### src/rtl/pc_unit.sv
// Program counter and fetch sequencer.
// Handles sequential fetch, stalls, and jump/branch redirects with a flush bubble.
module pc_unit #(
  parameter logic [15:0] RESET_PC = 16'h0000
) (
  input  logic        clk,
  input  logic        rst_n,
  input  logic        jump_en,
  input  logic        br_en,
  input  logic        br_cond,
  input  logic [15:0] jump_offset,
  input  logic        stall,
  input  logic        imem_ready,
  output logic [15:0] pc_out,
  output logic        fetch_valid,
  output logic [15:0] pc_dec,
  output logic        flush
);

  typedef enum logic [1:0] {
    BOOT   = 2'd0,
    FETCH  = 2'd1,
    BUBBLE = 2'd2
  } state_t;

  state_t      r_state;
  state_t      w_state_nxt;
  logic [15:0] r_pc;
  logic [15:0] r_pc_dec;
  logic        r_flush;
  logic [15:0] w_pc_nxt;
  logic [15:0] w_dec_nxt;
  logic        w_flush_nxt;
  logic        w_redirect;
  logic [15:0] w_target;
  logic        w_in_fetch;
  logic        w_fire;

  assign w_redirect = jump_en | (br_en & br_cond);
  assign w_target   = r_pc_dec + jump_offset;
  assign w_in_fetch = (r_state == FETCH);
  assign w_fire     = w_in_fetch & imem_ready;

  // Next-state, next-PC and flush decision for the coming edge.
  always_comb begin
    w_state_nxt = r_state;
    w_pc_nxt    = r_pc;
    w_dec_nxt   = r_pc_dec;
    w_flush_nxt = 1'b0;
    unique case (r_state)
      BOOT: begin
        w_state_nxt = FETCH;
      end
      FETCH: begin
        if (w_redirect) begin
          w_pc_nxt    = w_target;
          w_flush_nxt = 1'b1;
          w_state_nxt = BUBBLE;
        end else if (w_fire && !stall) begin
          w_dec_nxt = r_pc;
          w_pc_nxt  = r_pc + 16'd1;
        end
      end
      BUBBLE: begin
        w_state_nxt = FETCH;
      end
      default: begin
        w_state_nxt = BOOT;
      end
    endcase
  end

  // State, PC pair and registered flush pulse.
  always_ff @(posedge clk or negedge rst_n) begin
    if (!rst_n) begin
      r_state  <= BOOT;
      r_pc     <= RESET_PC;
      r_pc_dec <= RESET_PC;
      r_flush  <= 1'b0;
    end else begin
      r_state  <= w_state_nxt;
      r_pc     <= w_pc_nxt;
      r_pc_dec <= w_dec_nxt;
      r_flush  <= w_flush_nxt;
    end
  end

  assign pc_out      = r_pc;
  assign pc_dec      = r_pc_dec;
  assign fetch_valid = w_in_fetch;
  assign flush       = r_flush;

endmodule

### config.mk
export PLATFORM = asap7
export DESIGN_NAME = pc_unit
export DESIGN_NICKNAME = d
export VERILOG_FILES = /design/src/rtl/pc_unit.sv
export SDC_FILE = /design/constraint.sdc
export NUM_CORES = 1
export LEC_CHECK = 0
export BUFFER_PORTS_ARGS = -buffer_cell BUFx2_ASAP7_75t_R
export CAP_MARGIN = 20
export CELL_PAD_IN_SITES_DETAIL_PLACEMENT = 0
export CELL_PAD_IN_SITES_GLOBAL_PLACEMENT = 1
export CORE_MARGIN = 3
export CORE_UTILIZATION = 30
export CORNER = TC
export CTS_CLUSTER_DIAMETER = 40
export CTS_CLUSTER_SIZE = 20
export DETAILED_ROUTE_END_ITERATION = 8
export HOLD_SLACK_MARGIN = 3.0
export PLACE_DENSITY = 0.71
export SLEW_MARGIN = 25
export SYNTH_ARGS = -nofsm -noshare
export SYNTH_HDL_FRONTEND = slang
export SYNTH_SLANG_ARGS = --single-unit
### constraint.sdc
# times in ps, capacitances in fF
create_clock -name clk -period 1055 [get_ports clk]
set_clock_uncertainty 20 [all_clocks]
set_input_delay 0 -clock clk [delete_from_list [all_inputs] [get_ports clk]]
set_output_delay 0 -clock clk [all_outputs]
set_load 0.5 [all_outputs]
==> results of run 1 <==
[cell type report]
type / count / area, um^2 / area share (%)
tie: 35 / 1.53 / 3.17
clock buffer: 8 / 0.860 / 1.78
inverter: 44 / 1.92 / 3.99
tap: 82 / 2.39 / 4.96
multi-input combinational: 204 / 22.7 / 47.0
sequential: 35 / 13.3 / 27.5
timing repair buffer: 75 / 5.61 / 11.6
[power by group through the flow]
| stage | Sequential [mW] | Clock [mW] | Combinational [mW] |
|---|---|---|---|
| 2_1_floorplan | 0.0828 | 0 | 0.146 |
| 4_1_cts | 0.0847 | 0.0284 | 0.189 |
| 6_report | 0.0848 | 0.0275 | 0.185 |
| 5_1_grt | 0.0863 | 0.0295 | 0.197 |
| 3_5_place_dp | 0.0860 | 0 | 0.184 |
| 3_3_place_gp | 0.0855 | 0 | 0.184 |
[registers in the layout (all words and copies together), names as in the netlist]
name and count:
pc_dec 16, pc_out 16, r_state 2, flush 1
[cells in the mapped netlist]
library cell  number
AND2x2            10
AND3x1             5
AO211x2            1
AO21x1            24
AO221x1            1
AO222x2            1
AO22x1             4
AO32x1             6
AOI21x1            7
AOI22x1            2
BUFx2             10
DFFASRHQNx1       35
FAx1               1
INVx1             44
MAJx2              6
NAND2x1           11
NOR2x1             4
NOR3x1             1
OA211x2           11
OA21x2            30
OA22x2             2
OA31x2             1
OAI21x1            5
OAI22x1            1
OR2x2             11
OR3x1             24
OR4x1              4
OR5x1              3
TIEHIx1            1
XNOR2x2           22
XOR2x2             6
[worst max-delay path: stages (launching register included)]
cell	delay [ps]
DFFASRHQNx1	77
OR3x1	44
OR5x1	66
OR5x1	69
OR4x1	52
OR2x2	29
AO21x1	22
NAND2x1	10
OA211x2	28
[worst max-delay path by stage]
stage	cells after the start	end	startpoint
6_report	8	pc_out[15]	pc_out[0]
5_1_grt	8	pc_out[15]	pc_out[0]
3_3_place_gp	8	pc_out[15]	pc_out[0]
2_1_floorplan	8	pc_out[15]	pc_out[1]
4_1_cts	8	pc_out[15]	pc_out[0]
3_5_place_dp	8	pc_out[15]	pc_out[0]
[kinds of logic (layout without fill, tap and decap cells)]
kind of cell             after synthesis  after routing  share of synthesized area, %
adder cells (fa/ha/maj)                7              7                          2.57
other                                  1             35                         0.113
AND/OR/NAND/NOR                       73             73                          17.1
buffers and inverters                 54            127                          6.87
AO/OA/AOI/OAI                         96             96                          27.4
flip-flops                            35             35                          34.4
XOR/XNOR                              28             28                          11.6
[per-layer routing]
metal,global-route usage (%),share of wire (%),vias up
M1,-,-,1189
M2,8.37,39,1705
M3,7.58,46,146
M4,1.90,9.3,40
M5,1.42,5.5,0
M6,0,0,0
M7,0,0,-
[stage by stage]
stage               hold WS, ps  std cells
finish                     4.98        483
global route               3.26        483
CTS                        3.65        481
detailed placement         15.9        456
global placement           15.2        456
floorplan                 -41.2        328
[repair_timing]
action                                 4_1_cts  5_1_grt
setup endpoints to repair                    0        0
hold buffers                                17        0
endpoints found under the hold margin       42        0
==> flow_metrics.py, run 1 <==
metrics = {
    "status": {
        "status": "complete, no violations",
    },
    "routing": {
        "route.detailed.wl_per_inst_um": 2.06,
        "ant_nets": 0,
        "drc": 0,
        "wl_m2_um": 386,
        "dr_wl_m4_um": 93,
        "firstDrtPassIters": 4,
        "routed_wl_um": 996,
        "wl_m3_um": 461,
        "drt_iter0_drc": 62,
        "vias": 3080,
        "viasPerCell": 6.38,
    },
    "critical_path": {
        "r2r_setup_slack_ps": 620,
        "rr_worst_depth": 8,
        "cp_data_required_time_ps": 1075,
        "crit_type": "reg -> reg",
        "crit_arrival_ps": 455,
        "endpoint_kind": "flop",
        "worst_setup_path_start_kind": "flop",
        "r2r_start": "pc_out[0]",
        "r2r_end": "pc_out[15]",
        "cp_max_fo": 5,
    },
    "sta": {
        "fin_ws_ps": 620,
        "hold_violations": 0,
        "fin_crit_sh_pct": 41.2,
        "timing.final.crit_period_ps": 435,
        "max-slew-margin-rel_pct": 43.6,
        "rsz0062_at_grt": "false",
        "finalSetupViolCount": 0,
        "final_max_slew_viol_count": 0,
        "worstMarginPinSlew_ps": 180,
        "setup_tns_ps": 0,
        "max_freq_mhz": 2300,
    },
    "synth": {
        "synth.area.top_cells": "DFFASRHQNx1, XNOR2x2, OA21x2",
        "synth-seq-area-share_pct": 34.4,
        "syn_avg_cell_area_um2": 0.131,
        "synth_top_area_share_pct": 34.4,
        "ys_types": 31,
        "synth_seq_cells": 35,
        "synthCells": 294,
        "yosys_warnings": 1,
        "netlist_area_um2": 38.6,
        "yosysTopAreaCell": "DFFASRHQNx1",
    },
    "global_route": {
        "grt_usage_pct": 3.95,
        "overflow": 0,
        "grt_first_pass_wirelength_um": 1540,
        "grt_max_degree": 36,
        "grt_pass1_vias": 2903,
    },
    "placed_design": {
        "gp_congestion": 0.539,
        "placedInstanceArea_um2": 45.9,
        "post-dp-hpwl_um": 770,
        "preCtsSetupSlack_ps": 623,
        "port_buffers": 56,
    },
    "cells_and_area": {
        "layout_common_cells": "BUFx2, INVx1, DFFASRHQNx1, TIEHIx1, OA21x2",
        "final_nets": 424,
        "stdcell_area_um2": 48.2,
        "utilization_pct": 38.6,
        "syn2layout_area_growth_pct": 24.9,
        "diodes": 0,
        "n_fill_cell": 677,
        "layout-drive-gt1-share_pct": 45.9,
        "final_common_cell": "BUFx2",
    },
    "floorplan": {
        "coreArea_um2": 125,
        "rows": 41,
        "pin_count": 57,
        "die_w_um": 17.3,
        "die_height_um": 17.3,
        "initial_utilization_pct": 30.9,
        "dieArea_um2": 301,
    },
    "clocking": {
        "cts_setup_buffers": 0,
        "cts_tree": "built",
        "cts_buffer_depth": 2,
        "path_clk_slew_ps": 21,
        "clock_latency_ps": 55,
        "cts_sinks": 35,
        "cts.htree.levels": 2,
        "cts_buffers": 5,
        "cts_resized": 0,
        "clockRootBuffer": "BUFx4",
    },
    "worst_hold_path": {
        "min_path_type": "in -> reg",
        "holdPathEnd": "pc_out[15]",
        "hp-start": "jump_offset[15]",
        "min_path_cells": 4,
    },
    "pwr": {
        "power_frac_seq_pct": 28.5,
        "clockPowerShare_pct": 9.2,
        "p_total_uw": 297,
        "power.switching_uw": 111,
        "p_comb_share_pct": 62.2,
        "p_int_uw": 186,
        "peakVddDrop_mv": 2.01,
        "leakage_nw": 32.5,
        "switching_share_pct": 37.4,
        "power_density_mw_per_mm2": 6160,
    },
    "job": {
        "maxCapViolCount": 0,
    },
}
Power figures use the tool's default switching activity.
==> inputs of run 2 (changes only) <==
--- a/config.mk
+++ b/config.mk
@@ -5,6 +5,7 @@
 export SDC_FILE = /design/constraint.sdc
 export NUM_CORES = 1
 export LEC_CHECK = 0
+export ABC_AREA = 1
 export BUFFER_PORTS_ARGS = -buffer_cell BUFx2_ASAP7_75t_R
 export CAP_MARGIN = 20
 export CELL_PAD_IN_SITES_DETAIL_PLACEMENT = 0
@@ -16,7 +17,7 @@
 export CTS_CLUSTER_SIZE = 20
 export DETAILED_ROUTE_END_ITERATION = 8
 export HOLD_SLACK_MARGIN = 3.0
-export PLACE_DENSITY = 0.71
+export PLACE_DENSITY = 0.7
 export SLEW_MARGIN = 25
 export SYNTH_ARGS = -nofsm -noshare
 export SYNTH_HDL_FRONTEND = slang
==> constraint.sdc (replaced) <==
# times in ps, capacitances in fF
create_clock -name clk -period 410 [get_ports clk]
set_clock_uncertainty 20 [all_clocks]
set_input_delay 0 -clock clk [delete_from_list [all_inputs] [get_ports clk]]
set_output_delay 0 -clock clk [all_outputs]
set_load 0.5 [all_outputs]
==> run 2 against run 1 <==
Compared with the run above: combinational power increased to 3.2 times the previous value; design area up 19%; core utilization is 0.48 points lower; fmax rose by 30%; non-clock buffer count rose by 17; cell count increased by 23%; wire length rose by 16%; synthesized cell count rose by 28%; flip-flop and latch count is the same; critical path type unchanged; critical endpoint is now pc_out[14]; largest cell class unchanged.
==> flow_metrics.py, run 2 <==
metrics = {
    "critical_path": {
        "path_buf_inv": 2,
        "crit_type": "reg -> reg",
        "crit_family": "flip-flops",
        "crit_arrival_ps": 354,
        "cp_max_fo": 5,
        "rr_worst_depth": 10,
        "slowest_delay_ps": 75,
        "r2r_end": "pc_out[14]",
        "cp_common_cell": "AOI21x1",
        "cp_slowest_cell": "DFFASRHQNx1",
        "r2r_setup_slack_ps": 75,
        "r2r_start": "pc_dec[1]",
        "worst_setup_path_start_kind": "flop",
        "cp_data_required_time_ps": 429,
        "worstPathCellList": "INVx1 > FAx1 > NOR2x1 > NAND2x1 > AOI21x1 > NAND2x1 > AOI21x1 > OAI21x1 > BUFx2 > AOI21x1",
        "endpoint_kind": "flop",
    },
    "floorplan": {
        "initial_utilization_pct": 31.0,
        "die_height_um": 18.5,
        "dieArea_um2": 342,
        "rows": 45,
        "die_w_um": 18.5,
        "coreArea_um2": 151,
        "pin_count": 57,
    },
    "clocking": {
        "clock_latency_ps": 57,
        "cts_sinks": 35,
        "path_clk_slew_ps": 25,
        "cts_tree": "built",
        "clockRootBuffer": "BUFx4",
        "cts_buffer_depth": 2,
        "cts.htree.levels": 2,
        "cts_buffers": 5,
        "cts_resized": 0,
    },
    "cells_and_area": {
        "layout-drive-gt1-share_pct": 35.3,
        "n_fill_cell": 796,
        "syn2layout_area_growth_pct": 23.0,
        "layout_common_cells": "BUFx2, NOR2x1, AOI21x1, INVx1, NAND2x1",
        "final_nets": 525,
        "final_common_cell": "BUFx2",
        "diodes": 0,
        "utilization_pct": 38.1,
    },
    "synth": {
        "synthCells": 377,
        "yosysTopAreaCell": "DFFASRHQNx1",
        "syn_avg_cell_area_um2": 0.124,
        "synth_seq_cells": 35,
        "yosys_warnings": 1,
        "netlist_area_um2": 46.8,
        "yosys_most_used_dff": "DFFASRHQNx1",
        "synth_top_area_share_pct": 28.4,
        "yosysMostFrequentCell": "NOR2x1",
        "synth.area.top_cells": "DFFASRHQNx1, AOI21x1, NOR2x1",
        "ys_async_sr_fraction_pct": 100,
        "synth-seq-area-share_pct": 28.4,
        "ys_top_cells_by_count": "NOR2x1, AOI21x1, INVx1, NAND2x1, DFFASRHQNx1",
        "ys_types": 35,
    },
    "sta": {
        "hold_violations": 0,
        "fin_crit_sh_pct": 81.8,
        "max_freq_mhz": 2980,
        "rsz0062_at_grt": "false",
        "timing.final.crit_period_ps": 335,
        "final_max_slew_viol_count": 0,
        "max-slew-margin-rel_pct": 47.7,
        "fin_ws_ps": 74.8,
        "setup_tns_ps": 0,
        "worstMarginPinSlew_ps": 167,
        "finalSetupViolCount": 0,
    },
    "pwr": {
        "p_total_uw": 913,
        "peakVddDrop_mv": 2.75,
        "leakage_nw": 37.9,
        "power_density_mw_per_mm2": 15900,
    },
    "global_route": {
        "grt_pass1_vias": 3354,
        "overflow": 0,
        "grt_usage_pct": 4.06,
        "grt_max_degree": 36,
        "grt_first_pass_wirelength_um": 1760,
    },
    "routing": {
        "firstDrtPassIters": 4,
        "dr_wl_m4_um": 95,
        "ant_nets": 0,
        "route.detailed.wl_per_inst_um": 1.95,
        "drt_iter0_drc": 50,
        "vias": 3598,
        "routed_wl_um": 1160,
        "viasPerCell": 6.08,
        "wl_m2_um": 455,
        "drc": 0,
        "wl_m3_um": 539,
    },
    "job": {
        "maxCapViolCount": 0,
    },
    "status": {
        "status": "complete, no violations",
    },
    "placed_design": {
        "port_buffers": 56,
        "post-dp-hpwl_um": 945,
        "preCtsSetupSlack_ps": 75.8,
        "gp_congestion": 0.519,
    },
    "worst_hold_path": {
        "holdPathEnd": "pc_out[5]",
        "hp-start": "jump_offset[5]",
        "min_path_cells": 5,
        "min_path_type": "in -> reg",
    },
}
## run 2: repair_timing
action / CTS / global route
setup buffers: 0 / 0
endpoints found under the hold margin: 51 / 0
hold buffers: 33 / 0
## run 2: power breakdown
part           internal, mW  leakage (nW)  switching [mW]
registers             0.171          6.20          0.0667
clock network        0.0413          1.22          0.0376
logic                 0.256          30.4           0.340
## run 2: cells by family (layout without fill, tap and decap cells)
| family | Yosys count | after routing | share of synthesized area [%] |
|---|---|---|---|
| other | 1 | 35 | 0.0935 |
| buffers and inverters | 71 | 162 | 8.66 |
| DFF | 35 | 35 | 28.4 |
| AOI/OAI and AO/OA | 119 | 119 | 28.6 |
| xor gates and xnor gates | 23 | 23 | 7.88 |
| and+or+nand+nor | 127 | 127 | 26.0 |
| adders and majority gates | 1 | 1 | 0.436 |
## run 2: routing by layer
metal / global-route usage [%] / vias to the layer above / share of wire, %
M1: - / 1418 / -
M2: 8.57 / 1991 / 39
M3: 7.79 / 147 / 47
M4: 1.63 / 42 / 8.2
M5: 1.81 / 0 / 5.8
M6: 0 / 0 / 0
M7: 0 / - / 0
## run 2: worst register-to-register path, stage delays in order, from the launching register on
cell,delay (ps)
DFFASRHQNx1,75
INVx1,40
FAx1,36
NOR2x1,27
NAND2x1,14
AOI21x1,27
NAND2x1,17
AOI21x1,16
OAI21x1,10
BUFx2,24
AOI21x1,11
## run 2: how the worst max path moves through the flow
stage                       to  slack (ps)  depth (start not counted)       from
floorplan           pc_out[10]          96                          9  pc_dec[1]
global placement    pc_out[10]          82                          9  pc_dec[1]
detailed placement  pc_out[10]          76                          9  pc_dec[1]
CTS                 pc_out[14]          75                         10  pc_dec[1]
global route        pc_out[14]          62                         10  pc_dec[1]
finish              pc_out[14]          75                         10  pc_dec[1]
## run 2: stage by stage
stage,hold slack (ps),area [um^2],instances
3_3_place_gp,16.9,54.2,551
5_1_grt,5.66,57.5,592
4_1_cts,5.31,57.5,592
2_1_floorplan,-41.2,48.3,411
3_5_place_dp,16.5,54.2,551
6_report,6.36,57.5,592
## run 2: cell type report
cell class                      count  area [um^2]  area share [%]
Clock buffer                        7        0.889            1.55
Clock inverter                      1       0.0729           0.127
Inverter                           62         2.99            5.19
Multi-Input combinational cell    270         29.4            51.1
Sequential cell                    35         13.3            23.1
Tap cell                           90         2.62            4.56
Tie cell                           35         1.53            2.66
Timing Repair Buffer               92         6.75            11.7
==> inputs of run 3 (changes only) <==
--- a/config.mk
+++ b/config.mk
@@ -5,7 +5,7 @@
 export SDC_FILE = /design/constraint.sdc
 export NUM_CORES = 1
 export LEC_CHECK = 0
-export ABC_AREA = 1
+export ABC_AREA = 0
 export BUFFER_PORTS_ARGS = -buffer_cell BUFx2_ASAP7_75t_R
 export CAP_MARGIN = 20
 export CELL_PAD_IN_SITES_DETAIL_PLACEMENT = 0
@@ -17,7 +17,7 @@
 export CTS_CLUSTER_SIZE = 20
 export DETAILED_ROUTE_END_ITERATION = 8
 export HOLD_SLACK_MARGIN = 3.0
-export PLACE_DENSITY = 0.7
+export PLACE_DENSITY = 0.71
 export SLEW_MARGIN = 25
 export SYNTH_ARGS = -nofsm -noshare
 export SYNTH_HDL_FRONTEND = slang
==> constraint.sdc (replaced) <==
# times in ps, capacitances in fF
create_clock -name clk -period 320 [get_ports clk]
set_clock_uncertainty 20 [all_clocks]
set_input_delay 0 -clock clk [delete_from_list [all_inputs] [get_ports clk]]
set_output_delay 0 -clock clk [all_outputs]
set_load 0.5 [all_outputs]
==> run 3 against run 2 <==
Compared with the run above: the flow now finishes with violations (negative setup slack); global-route usage grew 0.20 points; clock-buffer cell count is the same; fmax shrank 5.8%; die area shrank 12%; worst hold slack lost 0.29 ps; first-iteration DRC count shrank 10%; sequential share of layout area grew 1.7 points; sequential power grew 12%; total power grew 22%; combinational power grew 26%; register-to-register slack lost 110 ps; non-clock buffer count grew 42.
==> flow_metrics.py, run 3 (synthesized netlist as in run 1, its figures left out) <==
metrics = {
    "routing": {
        "vias": 3366,
        "routed.top_layer": "M5",
        "routed_wl_um": 1080,
        "wl_m3_um": 515,
        "viasPerCell": 6.21,
        "drt_iter0_drc": 45,
        "ant_nets": 0,
        "drc": 0,
        "firstDrtPassIters": 4,
        "dr_wl_m4_um": 101,
        "route.detailed.wl_per_inst_um": 1.99,
        "wl_m2_um": 409,
    },
    "floorplan": {
        "initial_utilization_pct": 30.9,
        "die_w_um": 17.3,
        "dieArea_um2": 301,
        "pin_count": 57,
        "die_height_um": 17.3,
        "rows": 41,
        "coreArea_um2": 125,
    },
    "sta": {
        "finalSetupViolCount": 7,
        "fin_ws_ps": -35.7,
        "rsz0062_at_grt": "true",
        "max-slew-margin-rel_pct": 47.4,
        "max_freq_mhz": 2810,
        "final_max_slew_viol_count": 0,
        "hold_violations": 0,
        "fin_crit_sh_pct": 111,
        "timing.final.crit_period_ps": 356,
        "worstMarginPinSlew_ps": 168,
        "hold_slack_ps": 6.07,
    },
    "critical_path": {
        "cp-endpoint": "pc_out[15]",
        "worstSetupStartpoint": "pc_out[1]",
        "cp_data_required_time_ps": 341,
        "r2r_start": "pc_out[1]",
        "cp_max_fo": 3,
        "rr_worst_depth": 8,
        "r2r_setup_slack_ps": -36,
        "crit_type": "reg -> reg",
        "crit_arrival_ps": 377,
        "r2r_end": "pc_out[15]",
        "worst_setup_path_start_kind": "flop",
        "endpoint_kind": "flop",
    },
    "clocking": {
        "cts.htree.levels": 2,
        "cts_sinks": 35,
        "cts_buffer_depth": 2,
        "path_clk_slew_ps": 23,
        "cts_buffers": 5,
        "cts_tree": "built",
        "clock_latency_ps": 57,
        "clockRootBuffer": "BUFx4",
    },
    "placed_design": {
        "port_buffers": 56,
        "post-dp-hpwl_um": 850,
        "placedInstanceArea_um2": 50.1,
        "preCtsSetupSlack_ps": -41.6,
        "gp_congestion": 0.550,
    },
    "cells_and_area": {
        "n_fill_cell": 696,
        "layout_common_cells": "BUFx2, BUFx3, INVx1, DFFASRHQNx1, TIEHIx1",
        "syn2layout_area_growth_pct": 38.5,
        "diodes": 0,
        "stdcell_area_um2": 53.5,
        "final_nets": 483,
        "utilization_pct": 42.8,
        "regArea_um2": 13.3,
        "multi_input_area_um2": 22.7,
        "final_common_cell": "BUFx2",
        "layout-drive-gt1-share_pct": 53.3,
    },
    "global_route": {
        "overflow": 0,
        "grt_usage_pct": 4.26,
        "grt_pass1_vias": 3174,
        "grt_max_degree": 36,
        "grt_first_pass_wirelength_um": 1650,
    },
    "job": {
        "maxCapViolCount": 0,
    },
    "worst_hold_path": {
        "min_path_cells": 5,
        "min_path_type": "in -> reg",
        "hp-start": "jump_offset[3]",
    },
    "pwr": {
        "power_density_mw_per_mm2": 20800,
        "peakVddDrop_mv": 6.68,
        "leakage_nw": 39.8,
    },
    "status": {
        "violations": "negative setup slack",
        "status": "finished with violations",
    },
}
-- run 3: routing by layer --
metal | vias up | track usage [%]
M1 | 1307 | -
M2 | 1849 | 8.86
M3 | 168 | 8.59
M4 | 42 | 1.78
M5 | 0 | 1.46
M6 | 0 | 0
M7 | - | 0
-- run 3: layout make-up --
class | instances | share of cell area [%]
Inverter | 44 | 3.62
Timing Repair Buffer | 134 | 20.0
Tie cell | 35 | 2.86
Sequential cell | 35 | 24.8
Multi-Input combinational cell | 204 | 42.5
Clock buffer | 7 | 1.61
Clock inverter | 1 | 0.164
Tap cell | 82 | 4.47
-- run 3: timing repair --
item / 4_1_cts / 5_1_grt
pin swaps: 17 / 9
hold buffers: 23 / 0
endpoints found under the hold margin: 46 / 0
setup buffers: 7 / 3
setup endpoints to repair: 11 / 12
cloned: 0 / 0
resized for setup: 1 / 0
-- run 3: critical path, cell delays in order, from the launching register on --
cell and delay, ps:
DFFASRHQNx1 64, OR3x1 39, OR5x1 45, OR5x1 46, OR4x1 39, OR2x2 27, AO21x1 22, NAND2x1 10
OA211x2 27
-- run 3: how the worst min path moves through the flow --
stage | to | slack [ps]
floorplan | flush | -41
CTS | pc_out[3] | 4
detailed placement | pc_dec[13] | 17
global route | pc_out[3] | 6
global placement | pc_dec[13] | 16
finish | pc_out[3] | 6
-- run 3: metrics by stage --
| stage | TNS [ps] | cells | power [mW] |
|---|---|---|---|
| final | -196 | 542 | 1.11 |
| after global routing | -286 | 542 | 1.17 |
| after CTS | -207 | 540 | 1.12 |
| after detailed placement | -256 | 502 | 0.992 |
| after global placement | -217 | 502 | 0.989 |
| after floorplan | -304 | 328 | 0.755 |
-- run 3: power by group --
part / internal [mW] / total (mW) / switching (mW) / leakage [nW]
clock: 0.0506 / 0.0992 / 0.0486 / 1.18
sequential: 0.221 / 0.266 / 0.0448 / 6.47
combinational: 0.444 / 0.749 / 0.304 / 32.2
